`config.mk`:
```
export PLATFORM = asap7
export DESIGN_NAME = noc_route_decoder
export DESIGN_NICKNAME = d
export VERILOG_FILES = /design/src/rtl/noc_route_decoder.sv
export SDC_FILE = /design/constraint.sdc
export NUM_CORES = 1
export LEC_CHECK = 0
export ABC_AREA = 0
export BUFFER_PORTS_ARGS = -buffer_cell BUFx4_ASAP7_75t_R
export CELL_PAD_IN_SITES_DETAIL_PLACEMENT = 0
export CELL_PAD_IN_SITES_GLOBAL_PLACEMENT = 1
export CORE_ASPECT_RATIO = 2
export CORE_UTILIZATION = 41
export CORNER = BC
export DETAILED_ROUTE_END_ITERATION = 7
export PLACE_DENSITY_LB_ADDON = 0.12
export REMOVE_ABC_BUFFERS = 1
export SYNTH_ARGS = -nofsm -noshare
export SYNTH_HDL_FRONTEND = slang
export SYNTH_SLANG_ARGS = --single-unit
export TNS_END_PERCENT = 50
```
`constraint.sdc`:
```
# times in ps, capacitances in fF
create_clock -name clk -period 190 [get_ports clk]
set_clock_uncertainty 5 [all_clocks]
set_input_delay 38 -clock clk [delete_from_list [all_inputs] [get_ports clk]]
set_output_delay 38 -clock clk [all_outputs]
set_load 0.5 [all_outputs]
```
`src/rtl/noc_route_decoder.sv`:
```
// NoC routing node: decodes the address field of each flit and steers it to one of two
// buffered output channels, with a buffered route-select token stream and debug counters.

module noc_route_decoder_fifo #(
    parameter int W     = 9,
    parameter int DEPTH = 2
) (
    input  logic         clk,
    input  logic         rst_n,
    input  logic         push,
    input  logic [W-1:0] push_data,
    output logic         full,
    output logic         valid,
    input  logic         ready,
    output logic [W-1:0] data
);
    localparam int PW = $clog2(DEPTH);
    localparam logic [PW:0] FULL_CNT = (PW + 1)'(DEPTH);

    logic [W-1:0]  mem [DEPTH];
    logic [PW-1:0] wr_ptr;
    logic [PW-1:0] rd_ptr;
    logic [PW:0]   count;
    logic          pop;

    // Valid is forced low during reset, before the first reset edge has cleared the count.
    assign valid = rst_n && (count != '0);
    assign pop   = valid && ready;
    assign full  = (count == FULL_CNT);
    assign data  = mem[rd_ptr];

    always_ff @(posedge clk) begin
        if (!rst_n) begin
            wr_ptr <= '0;
            rd_ptr <= '0;
            count  <= '0;
        end else begin
            if (push) begin
                wr_ptr <= wr_ptr + PW'(1);
            end
            if (pop) begin
                rd_ptr <= rd_ptr + PW'(1);
            end
            case ({push, pop})
                2'b10:   count <= count + (PW + 1)'(1);
                2'b01:   count <= count - (PW + 1)'(1);
                default: count <= count;
            endcase
        end
    end

    always_ff @(posedge clk) begin
        if (push) begin
            mem[wr_ptr] <= push_data;
        end
    end
endmodule

module noc_route_decoder #(
    parameter int                DATA_W     = 9,
    parameter int                ADDR_W     = 4,
    parameter int                ADDR_LSB   = 5,
    parameter logic [ADDR_W-1:0] NODE_ADDR  = 4'b1110,
    parameter logic [ADDR_W-1:0] NODE_MASK  = 4'b1110,
    parameter bit                LEAF       = 1'b1,
    parameter int                FIFO_DEPTH = 2,
    parameter int                SEL_DEPTH  = 4,
    parameter int                CNT_W      = 16
) (
    input  logic              clk,
    input  logic              rst_n,
    input  logic              in_valid,
    output logic              in_ready,
    input  logic [DATA_W-1:0] in_data,
    output logic              out0_valid,
    input  logic              out0_ready,
    output logic [DATA_W-1:0] out0_data,
    output logic              out1_valid,
    input  logic              out1_ready,
    output logic [DATA_W-1:0] out1_data,
    output logic              sel_valid,
    input  logic              sel_ready,
    output logic              sel_data,
    output logic [CNT_W-1:0]  cnt0,
    output logic [CNT_W-1:0]  cnt1
);
    function automatic int leading_ones(input logic [ADDR_W-1:0] m);
        int n;
        n = 0;
        for (int i = ADDR_W - 1; i >= 0; i--) begin
            if (m[i] && (n == ADDR_W - 1 - i)) begin
                n++;
            end
        end
        return n;
    endfunction

    localparam int TREE_K = leading_ones(NODE_MASK);

    if ((ADDR_LSB < 0) || (ADDR_LSB + ADDR_W > DATA_W)) begin : g_bad_addr
        $error("noc_route_decoder: address field exceeds DATA_W");
    end
    if ((FIFO_DEPTH < 2) || ((FIFO_DEPTH & (FIFO_DEPTH - 1)) != 0)) begin : g_bad_fifo
        $error("noc_route_decoder: FIFO_DEPTH must be a power of 2 and >= 2");
    end
    if ((SEL_DEPTH < 2) || ((SEL_DEPTH & (SEL_DEPTH - 1)) != 0)) begin : g_bad_sel
        $error("noc_route_decoder: SEL_DEPTH must be a power of 2 and >= 2");
    end

    logic dest;
    logic full0;
    logic full1;
    logic sel_full;
    logic accept;
    logic push0;
    logic push1;

    if (LEAF) begin : g_leaf
        logic [ADDR_W-1:0] addr;
        assign addr = in_data[ADDR_LSB+ADDR_W-1:ADDR_LSB];
        assign dest = ((addr & NODE_MASK) == NODE_ADDR) ? 1'b0 : 1'b1;
    end else if (TREE_K >= ADDR_W) begin : g_tree_full
        assign dest = 1'b0;
    end else begin : g_tree
        // The bit just below the mask's run of leading ones picks the subtree.
        assign dest = in_data[ADDR_LSB+ADDR_W-1-TREE_K];
    end

    assign in_ready = rst_n && !(dest ? full1 : full0) && !sel_full;
    assign accept   = in_valid && in_ready;
    assign push0    = accept && !dest;
    assign push1    = accept && dest;

    noc_route_decoder_fifo #(.W(DATA_W), .DEPTH(FIFO_DEPTH)) u_fifo0 (
        .clk       (clk),
        .rst_n     (rst_n),
        .push      (push0),
        .push_data (in_data),
        .full      (full0),
        .valid     (out0_valid),
        .ready     (out0_ready),
        .data      (out0_data)
    );

    noc_route_decoder_fifo #(.W(DATA_W), .DEPTH(FIFO_DEPTH)) u_fifo1 (
        .clk       (clk),
        .rst_n     (rst_n),
        .push      (push1),
        .push_data (in_data),
        .full      (full1),
        .valid     (out1_valid),
        .ready     (out1_ready),
        .data      (out1_data)
    );

    noc_route_decoder_fifo #(.W(1), .DEPTH(SEL_DEPTH)) u_sel_fifo (
        .clk       (clk),
        .rst_n     (rst_n),
        .push      (accept),
        .push_data (dest),
        .full      (sel_full),
        .valid     (sel_valid),
        .ready     (sel_ready),
        .data      (sel_data)
    );

    always_ff @(posedge clk) begin
        if (!rst_n) begin
            cnt0 <= '0;
            cnt1 <= '0;
        end else begin
            if (push0 && (cnt0 != '1)) begin
                cnt0 <= cnt0 + CNT_W'(1);
            end
            if (push1 && (cnt1 != '1)) begin
                cnt1 <= cnt1 + CNT_W'(1);
            end
        end
    end
endmodule

```
## Yosys cells after proc, flatten, opt, wreduce, memory -nomap -nowiden

Memories as Yosys holds them, arrays and structs flattened. A register that Yosys moved wholly into a read port is not among the register bits.
Cells that the tools add are included.

| operators by class | value |
|---|---|
| equal/unequal tests | 12 |
| reductions and logical operators | 21 |
| muxes and demuxes | 17 |
| magnitude comparators | 0 |
| divide/modulo/power cells | 0 |
| add/sub/neg operators | 14 |
| shifts and indexed selects | 0 |
| bitwise operators | 0 |
| multipliers | 0 |

Operators by type and width:

| cell | number |
|---|---|
| 16-bit by 1-bit adder with 16-bit output (second input constant) | 2 |
| 16-bit inequality test (second input constant) | 2 |
| 1-bit logical AND | 13 |
| 1-bit two-way mux | 12 |
| 2-bit == test (second input constant) | 5 |
| 2-bit nonzero test | 5 |
| 2-bit by 1-bit adder with 2-bit output (second input constant) | 4 |
| 2-bit case mux with 2 select lines | 2 |
| 2-bit by 1-bit == test with 1-bit output (second input constant) | 3 |
| 3-bit == test (second input constant) | 2 |
| 3-bit case mux with 2 select lines | 1 |
| 1-bit adder (second input constant) | 4 |
| 2-bit two-way mux | 2 |
| 2-bit by 1-bit subtractor with 2-bit output (second input constant) | 2 |
| 3-bit by 1-bit adder with 3-bit output (second input constant) | 1 |
| 3-bit nonzero test | 1 |
| 3-bit by 1-bit subtractor with 3-bit output (second input constant) | 1 |
| 1-bit logical NOT | 2 |

| storage, ports and cells | value |
|---|---|
| bits in writable memories | 40 |
| ROM bits | 0 |
| flip-flop bits (word level) | 47 |
| input bits | 15 |
| memories kept | 3 |
| word-level logic and storage cells | 78 |
| bits in latches | 0 |
| output and inout port bits | 55 |

Memory list:

| memory | words | width | read ports | clocked after memory_dff | write ports | line | RTL |
|---|---|---|---|---|---|---|---|
| u_fifo0.mem | 2 | 9 | 1 | 1 | 1 | 20 | `logic [W-1:0] mem [DEPTH];` |
| u_fifo1.mem | 2 | 9 | 1 | 1 | 1 | 20 |  |
| u_sel_fifo.mem | 4 | 1 | 1 | 1 | 1 | 20 |  |

## Longest topological paths before layout

Gate-level depths: netlist of the first run.

| depth | value |
|---|---|
| depth in word-level cells | 9 |
| gate-level depth with buffers | 7 |
| mapped depth without buffers | 5 |

## By module

Synthesis of the first run repeated with hierarchy kept, for this count alone.

| second synthesis, totals | value |
|---|---|
| cells, all modules | 507 |
| area, all modules | 63.365 um^2 |

Modules (own cells, without submodules):

| module | area each (um^2) | cells each | instances |
|---|---|---|---|
| noc_route_decoder_fifo at u_fifo0 ... | 15.003 | 118 | 2 |
| noc_route_decoder | 24.130 | 198 | 1 |
| noc_route_decoder_fifo at u_sel_fifo | 9.229 | 73 | 1 |

## Worst setup path before layout of the first run

Ideal clock, no wire load.

| timing path | value |
|---|---|
| path kind | reg2reg |
| start point | register cnt1[10] |
| end point | register cnt1[7] |
| clock period less this slack | 215.4 ps |
| setup slack | -25.4 ps |
| arrival | 195.2 ps |
| path buffers | 1 |
| setup time | 15.2 ps |
| stages on the path, launching flop included | 7 |
| path through | DFFHQNx1 OR5x1 OR4x1 OA211x2 BUFx6f NAND2x1 AND3x2 |

| on the way | value |
|---|---|
| word-level cells in the longest chain between the ends | 2 |

Ends and longest elaborated chain:

| what | line | RTL |
|---|---|---|
| start: declaration | 85 | `output logic [CNT_W-1:0] cnt1` |
| start signal: assignment | 176 | `cnt1 <= cnt1 + CNT_W'(1);` |
| 16-bit inequality test | 175 | `if (push1 && (cnt1 != '1)) begin` |
| 1-bit logical AND | 175 |  |

Every way passes these cells.
A chain may end at the register's enable or synchronous reset.

## Final worst setup path of the first run

| timing path | value |
|---|---|
| start point | register u_fifo0.count[1] |
| end point | output port in_ready |

| on the way | value |
|---|---|
| word-level cells in the longest chain between the ends | 5 |

Ends and longest elaborated chain:

| what | line | RTL |
|---|---|---|
| start: declaration | 23 | `logic [PW:0] count;` |
| start signal: assignment | 45 | `2'b10: count <= count + (PW + 1)'(1);` |
| start signal: assignment | 46 | `2'b01: count <= count - (PW + 1)'(1);` |
| start signal: assignment | 47 | `default: count <= count;` |
| 2-bit == test | 29 | `assign full = (count == FULL_CNT);` |
| 1-bit two-way mux | 129 | `assign in_ready = rst_n && !(dest ? full1 : full0) && !sel_full;` |
| 1-bit logical NOT | 129 |  |
| 1-bit logical AND (2 in a row) | 129 |  |
| end: declaration | 73 | `output logic in_ready,` |

Every way passes these cells.

==> results.cfg, run 1 <==
[routing]
drc = 0
drtAntennaViolNets = 0
wl_per_cell_um = 1.66
via_count = 4712
vias_per_cell = 5.93
drt_iter0_drc = 75
dr.pass1.iters = 4
wl_um = 1320

[final_layout]
fin_nets = 674
area_delta_synth_final_pct = 34.9
drive_gt1_frac = 0.468
antenna_cells = 0

[sta]
post-route-period-util = 1.15
grt_setup_unrepaired = true
finalSetupViolCount = 47
setup_tns_ps = -448
period_needed_ps = 218
setup_slack_ps = -27.7
tightest_slew_ps = 42.7
drv_slew = 0
slew_headroom = 0.867
fmax_mhz = 4590
hold_violations = 0

[setup_path]
startpoint_type = register
cp-end-kind = output pin
cp_data_arrival_time_ps = 175
worst-setup-path-type = reg -> out
crit_required_ps = 147
path_max_fanout = 2

[power_and_ir_drop]
powerDensity_nw_per_um2 = 20400
vdd_ir_drop_max_v = 0.00508
power_leakage_nw = 63.7
power.total_mw = 1.76

[logic_synthesis]
ys_seq_area_frac = 0.415
async_reset_ff_frac = 0
syn_area_um2 = 64.0
ys_top_cells_by_count = DFFHQNx1, INVx1, NAND2x1
yosys.area.top_type_share = 0.415
synth_most_common_cell = DFFHQNx1
synth_seq_cells = 91
postSynthAreaPerCell_um2 = 0.125
yosysWarnings = 1
synthTopCellsByArea = DFFHQNx1, OA21x2, NAND2x1
synth_top_area_cell = DFFHQNx1
synthCells = 511
ys.flop_type = DFFHQNx1
synth.distinct_cells = 29

[cts]
cts_buffer_depth = 2
h-tree-depth = 3
root_buffer = BUFx4
cts_buffers = 9
clkTransAtPathRegs_ps = 23
cts_tree = done
cts.sinks = 91
worst_skew_pair.late_latency_ps = 50

[status]
status = complete, but fails checks
violations = negative setup slack

[grt]
grt_pass1_vias = 4710
m2_usage = 0.138
busiest_layer = M3
grt_max_degree = 19
m3_usage = 0.189
grt_pass1_wl_um = 2170
grt_usage = 0.0781
grt_overflow = 0
grt.m4_usage = 0.0216

[die]
die_w_um = 10.8
dieArea_um2 = 213
ioPinCount = 70
rows = 65
start_util = 0.414
coreArea_um2 = 154
die_h_um = 19.7

[worst_hold_path]
hp-class = in -> reg

[placement]
place_ws_ps = -21.1
gp_congestion = 0.523
portBuffers = 69
dp_hpwl_um = 976

[flow_run]
maxCapViolations = 0
-- timing repair --
action,in CTS,in global routing
pin swaps,31,27
setup endpoints to repair,56,81
resized for setup,65,17
setup buffers,10,3
cloned,5,0
endpoints found under the hold margin,0,4
hold buffers,0,3
-- power by group --
part           switching, mW  internal (mW)
sequential            0.0541          0.825
clock                  0.274          0.216
combinational          0.142          0.247
-- critical path, stage by stage, from the launching register on --
cell	delay, ps
DFFHQNx1	43
INVx2	11
AND3x4	22
NOR2x2	8
OA211x2	27
BUFx6f	12
-- per-layer routing --
layer / up-vias / wire length, µm / part of all wire
M4: 46 / 67 / 0.051
M7: - / 0 / 0
M6: 0 / 0 / 0
M1: 2009 / - / -
M5: 0 / 38 / 0.029
M2: 2497 / 451 / 0.34
M3: 160 / 761 / 0.58
-- stage by stage --
step	instance area (µm²)	util	std cells	hold slack, ps
after floorplan	62.0	-	486	28.2
after global placement	79.8	0.517	759	29.3
after detailed placement	79.8	0.517	759	29.2
after CTS	85.2	0.551	788	0.973
after global routing	86.3	0.558	794	0.390
final	86.3	0.558	794	3.48
-- cell type report --
class | count | area [µm²]
clock buffers | 11 | 1.47
well taps | 130 | 3.79
inverters | 73 | 3.28
flip-flops and latches | 91 | 26.5
fillers | 879 | 68.2
repair buffers | 161 | 16.7
multi-input cells | 323 | 33.6
clock inverters | 5 | 0.889
-- kinds of logic after synthesis --
logic type,share of synthesized area
xor+xnor,0.0328
compound gates,0.192
buf+inv,0.0814
simple gates,0.279
flops,0.415
-- registers in the layout (all words and copies together) (netlist names), named ones only --
| register | flops |
|---|---|
| u_sel_fifo.mem | 4 |
| u_sel_fifo.rd_ptr | 2 |
| u_fifo0.count | 2 |
| u_fifo0.mem | 18 |
| u_sel_fifo.count | 3 |
| u_fifo1.wr_ptr | 1 |
| u_fifo1.count | 2 |
| u_fifo1.rd_ptr | 1 |
| u_fifo0.wr_ptr | 1 |
| cnt1 | 16 |
| u_fifo1.mem | 18 |
| u_fifo0.rd_ptr | 1 |
| u_sel_fifo.wr_ptr | 2 |
| cnt0 | 16 |
-- worst paths after layout --
kind / slack, ps / depth (start not counted) / start / end
max: -28 / 5 / u_fifo0.count[1] / in_ready
min reg2reg: 29 / 1 / u_fifo0.mem[1][8] / u_fifo0.mem[1][8]
min: 3 / 2 / in_data[3] / u_fifo1.mem[1][3]
max reg2reg: -19 / 8 / u_fifo0.count[1] / cnt0[6]
-- cells in the final DEF (no fill, tap or decap), drive strengths merged --
master and count:
NOR2 21, OR4 16, CKINVDC 2, NAND3 1, INV 76, AND2 24
OR5 7, OR3 18, AOI21 12, AOI211 3, XOR2 1, AO221 1
AND4 9, DFFHQN 91, AO21 41, OAI21 2, OA211 14, OA21 48
AND3 23, OR2 4, BUF 172, NAND2 55, NOR3 5, AND5 6
XNOR2 12
Note: power is estimated with default switching activity, not from simulation.
==> run 2, diff against run 1 <==
--- a/config.mk
+++ b/config.mk
@@ -5,12 +5,12 @@
 export SDC_FILE = /design/constraint.sdc
 export NUM_CORES = 1
 export LEC_CHECK = 0
-export ABC_AREA = 0
+export ABC_AREA = 1
 export BUFFER_PORTS_ARGS = -buffer_cell BUFx4_ASAP7_75t_R
 export CELL_PAD_IN_SITES_DETAIL_PLACEMENT = 0
 export CELL_PAD_IN_SITES_GLOBAL_PLACEMENT = 1
 export CORE_ASPECT_RATIO = 2
-export CORE_UTILIZATION = 41
+export CORE_UTILIZATION = 42
 export CORNER = BC
 export DETAILED_ROUTE_END_ITERATION = 7
 export PLACE_DENSITY_LB_ADDON = 0.12
==> results.cfg, run 2 <==
[routing]
wl_per_cell_um = 1.55
wl_m3_um = 824
m4_wirelength_um = 69
wl_m2_um = 438
dr.pass1.iters = 3
drtAntennaViolNets = 0
wl_um = 1380
via_count = 4960
drc = 0
drt_iter0_drc = 55
vias_per_cell = 5.60

[final_layout]
fin_nets = 764
fin_cells = 886
top_regs = u_fifo0.mem (18), u_fifo1.mem (18)
final_common_cell = BUFx3
area_delta_synth_final_pct = 39.7
layout_common_cells = BUFx3, DFFHQNx1, NAND2x1
drive_gt1_frac = 0.469
fin_util = 0.598
antenna_cells = 0

[cts]
clkTransAtPathRegs_ps = 21
cts_tree = done
worst_skew_pair.late_latency_ps = 50
h-tree-depth = 3
cts_buffer_depth = 2
cts_buffers = 9
root_buffer = BUFx4
cts.sinks = 91

[die]
start_util = 0.428
coreArea_um2 = 165
die_w_um = 11.2
ioPinCount = 70
die_h_um = 20.4
rows = 67
dieArea_um2 = 227

[grt]
grt_pass1_vias = 5061
grt_max_degree = 16
grt_pass1_wl_um = 2240
grt_overflow = 0
grt_usage = 0.0778

[logic_synthesis]
async_reset_ff_frac = 0
yosysWarnings = 1
ys_top_cells_by_count = NAND2x1, DFFHQNx1, NOR2x1
syn_area_um2 = 70.7
synth_most_common_cell = NAND2x1
ys.flop_type = DFFHQNx1
synth.distinct_cells = 28
yosys.area.top_type_share = 0.375
synth_seq_cells = 91
postSynthAreaPerCell_um2 = 0.127
synth_top_area_cell = DFFHQNx1
ys_seq_area_frac = 0.375
synthCells = 555
synthTopCellsByArea = DFFHQNx1, NAND2x1, NOR2x1

[sta]
tightest_slew_ps = 46.2
post-route-period-util = 1.10
setup_slack_ps = -19.5
period_needed_ps = 210
slew_headroom = 0.856
holdWs_ps = 2.25
fmax_mhz = 4770
hold_violations = 0
grt_setup_unrepaired = true
drv_slew = 0
finalSetupViolCount = 98
setup_tns_ps = -1080

[placement]
dp_hpwl_um = 1070
portBuffers = 69
place_ws_ps = -32.8
dp.cells = 845
gp_congestion = 0.538

[setup_path]
cp-end-kind = register
cp_data_arrival_time_ps = 253
max_stage_delay_ps = 44
cp_slowest_cell = DFFHQNx1
crit_required_ps = 234
path_cells = NOR2x1 > NAND2x1 > NOR2x2 > NAND2x2 > NOR2x2 > NAND2x2 > BUFx3 > OAI21x1 > BUFx6f > OAI21x1 > NOR2x2
path_max_fanout = 7
path_common_cell = NOR2x2
worst-setup-path-type = reg -> reg
startpoint_type = register

[worst_hold_path]
hp-class = in -> reg

[flow_run]
maxCapViolations = 0

[power_and_ir_drop]
powerDensity_nw_per_um2 = 22800
power_leakage_nw = 71.5
vdd_ir_drop_max_v = 0.00727

[status]
status = complete, but fails checks
violations = negative setup slack
-- run 2: where the power goes --
part           switching, mW  internal, mW
Clock                  0.254         0.261
Combinational          0.297         0.427
Sequential            0.0999         0.915
Total                  0.651          1.60
-- run 2: worst max-delay path: cells and delay by family, from the launching register on --
kind	cells	cell delay, ps
AND/OR/NAND/NOR	7	91
flip-flops	1	44
buffers and inverters	2	37
AO/OA/AOI/OAI	2	28
-- run 2: cell type report --
cell class / instances / area [µm²]
Timing Repair Buffer: 201 / 20.7
Multi-Input combinational cell: 376 / 42.3
Inverter: 70 / 3.27
Clock inverter: 2 / 0.175
Clock buffer: 12 / 1.82
Fill cell: 952 / 66.3
Sequential cell: 91 / 26.5
Tap cell: 134 / 3.91
-- run 2: per-stage QoR --
step | power [mW] | instance area (µm²)
floorplan | 1.41 | 68.8
global placement | 1.66 | 89.8
detailed placement | 1.67 | 89.8
CTS | 2.23 | 95.8
global route | 2.32 | 98.8
finish | 2.25 | 98.8
-- run 2: cells by family after synthesis --
family | after synthesis | synth area share
buf+inv | 88 | 0.0711
flops | 91 | 0.375
compound gates | 125 | 0.188
xor+xnor | 26 | 0.0590
simple gates | 225 | 0.307
-- run 2: layer usage --
metal,global-route usage,part of all wire,up-vias
M1,-,-,2110
M2,0.130,0.32,2677
M3,0.190,0.60,129
M4,0.0237,0.050,44
M5,0.0279,0.033,0
M6,0,0,0
M7,0,0,-
-- run 2: worst paths after layout --
check | startpoint | endpoint | slack, ps | depth (start not counted)
worst max-delay path | cnt1[0] | cnt1[4] | -20 | 11
worst min-delay path | in_data[0] | u_fifo1.mem[1][0] | 2 | 3
worst max register to register | cnt1[0] | cnt1[4] | -20 | 11
worst min register to register | u_fifo0.mem[1][6] | u_fifo0.mem[1][6] | 31 | 1
-- run 2: what timing repair did --
| action | in CTS | in global routing |
|---|---|---|
| pin swaps | 36 | 28 |
| setup buffers | 18 | 4 |
| setup endpoints to repair | 97 | 106 |
| hold buffers | 0 | 2 |
| endpoints found under the hold margin | 0 | 2 |
| gates resized for setup | 74 | 48 |
| cloned | 5 | 2 |
==> run 3, diff against run 2 <==
--- a/config.mk
+++ b/config.mk
@@ -10,7 +10,7 @@
 export CELL_PAD_IN_SITES_DETAIL_PLACEMENT = 0
 export CELL_PAD_IN_SITES_GLOBAL_PLACEMENT = 1
 export CORE_ASPECT_RATIO = 2
-export CORE_UTILIZATION = 42
+export CORE_UTILIZATION = 45
 export CORNER = BC
 export DETAILED_ROUTE_END_ITERATION = 7
 export PLACE_DENSITY_LB_ADDON = 0.12
==> constraint.sdc (replaced) <==
# times in ps, capacitances in fF
create_clock -name clk -period 243 [get_ports clk]
set_clock_uncertainty 5 [all_clocks]
set_input_delay 48.6 -clock clk [delete_from_list [all_inputs] [get_ports clk]]
set_output_delay 48.6 -clock clk [all_outputs]
set_load 0.5 [all_outputs]
==> results.cfg, run 3 (same netlist as run 2, synthesis figures left out) <==
[power_and_ir_drop]
vdd_ir_drop_max_v = 0.00499
power.total_mw = 1.64
power_leakage_nw = 56.1
powerDensity_nw_per_um2 = 18800

[final_layout]
fin_cells = 802
drive_gt1_frac = 0.318
seq_area_um2 = 26.6
final_common_cell = NAND2x1
layout_common_cells = NAND2x1, DFFHQNx1, NOR2x1
area_delta_synth_final_pct = 23.3
fin_nets = 682
top_regs = u_fifo0.mem (18), u_fifo1.mem (18)
multi_input_area_um2 = 39.1
final_area_um2 = 87.2
fin_util = 0.565
antenna_cells = 0
num-fill-cells = 866

[routing]
wl_um = 1190
via_count = 4477
wl_per_cell_um = 1.48
drc = 0
vias_per_cell = 5.58
drt_iter0_drc = 39
dr.pass1.iters = 2
drtAntennaViolNets = 0

[sta]
setup_slack_ps = 9.86
tightest_slew_ps = 55.1
finalSetupViolCount = 0
post-route-period-util = 0.959
setup_tns_ps = 0
hold_violations = 0
grt_setup_unrepaired = false
holdWs_ps = 11.3
slew_headroom = 0.828
period_needed_ps = 233
drv_slew = 0
fmax_mhz = 4290

[setup_path]
crit_buf_inv = 2
crit_required_ps = 189
path_cells = NAND3x1 > OAI21x1 > NOR2x2 > BUFx3 > BUFx4
cp_slowest_cell = DFFHQNx2
max_stage_delay_ps = 53
startpoint_type = register
path_max_fanout = 4
r2r_slack_ps = 11
cp-end-kind = output pin
worst-setup-path-type = reg -> out
critical_path.top_delay_family = flip-flops
cp_data_arrival_time_ps = 180

[grt]
grt_pass1_wl_um = 2010
grt_usage = 0.0717
grt_max_degree = 19
grt_overflow = 0
grt_pass1_vias = 4440

[placement]
portBuffers = 69
place_ws_ps = 0.297
dp.cells = 778
dp_hpwl_um = 952
place_area_um2 = 84.0
gp_congestion = 0.519

[cts]
root_buffer = BUFx4
cts.sinks = 91
worst_skew_pair.late_latency_ps = 50
hold_buffers = 0
cts_tree = done
cts_buffers = 9
clkTransAtPathRegs_ps = 23
h-tree-depth = 3
cts_buffer_depth = 2

[worst_hold_path]
hp-class = in -> reg

[die]
start_util = 0.458
ioPinCount = 70
die_w_um = 10.9
dieArea_um2 = 214
coreArea_um2 = 154
die_h_um = 19.7
rows = 65

[flow_run]
maxCapViolations = 0

[status]
status = finished clean
-- run 3: report_power, final --
group          switching [mW]  leakage [nW]  internal, mW  total, mW
clock network           0.225          1.66         0.165      0.390
logic                   0.195          40.4         0.269      0.464
registers              0.0692          14.1         0.716      0.786
-- run 3: layout make-up --
cell class | count | area share
flip-flops and latches | 91 | 0.305
well taps | 130 | 0.0435
clock inverters | 6 | 0.0120
inverters | 70 | 0.0359
clock buffers | 10 | 0.0155
multi-input cells | 376 | 0.449
repair buffers | 119 | 0.140
-- run 3: final timing paths --
| path | from | end | cells past startpoint |
|---|---|---|---|
| setup / recovery | u_sel_fifo.count[1] | in_ready | 5 |
| hold / removal | in_data[4] | u_fifo1.mem[1][4] | 3 |
| setup reg to reg | cnt0[0] | cnt0[1] | 9 |
| hold reg to reg | u_fifo0.mem[1][8] | u_fifo0.mem[1][8] | 1 |
-- run 3: per-layer routing --
layer  GRT usage  vias up  routed length [µm]
M7             0        -                   0
M6             0        0                   0
M5        0.0276        0                  45
M4        0.0195       44                  58
M3         0.165      121                 657
M2         0.133     2364                 427
M1             -     1948                   -
-- run 3: tightest hold or removal path, cell delays in order --
cell	delay [ps]
BUFx4	17
NOR2x1	8
AOI21x1	6
-- run 3: repair_timing --
item / CTS / global route
setup endpoints to repair: 1 / 16
endpoints found under the hold margin: 0 / 0
cloned: 0 / 0
pin swaps: 2 / 1
setup buffers: 3 / 5
gates resized for setup: 1 / 4
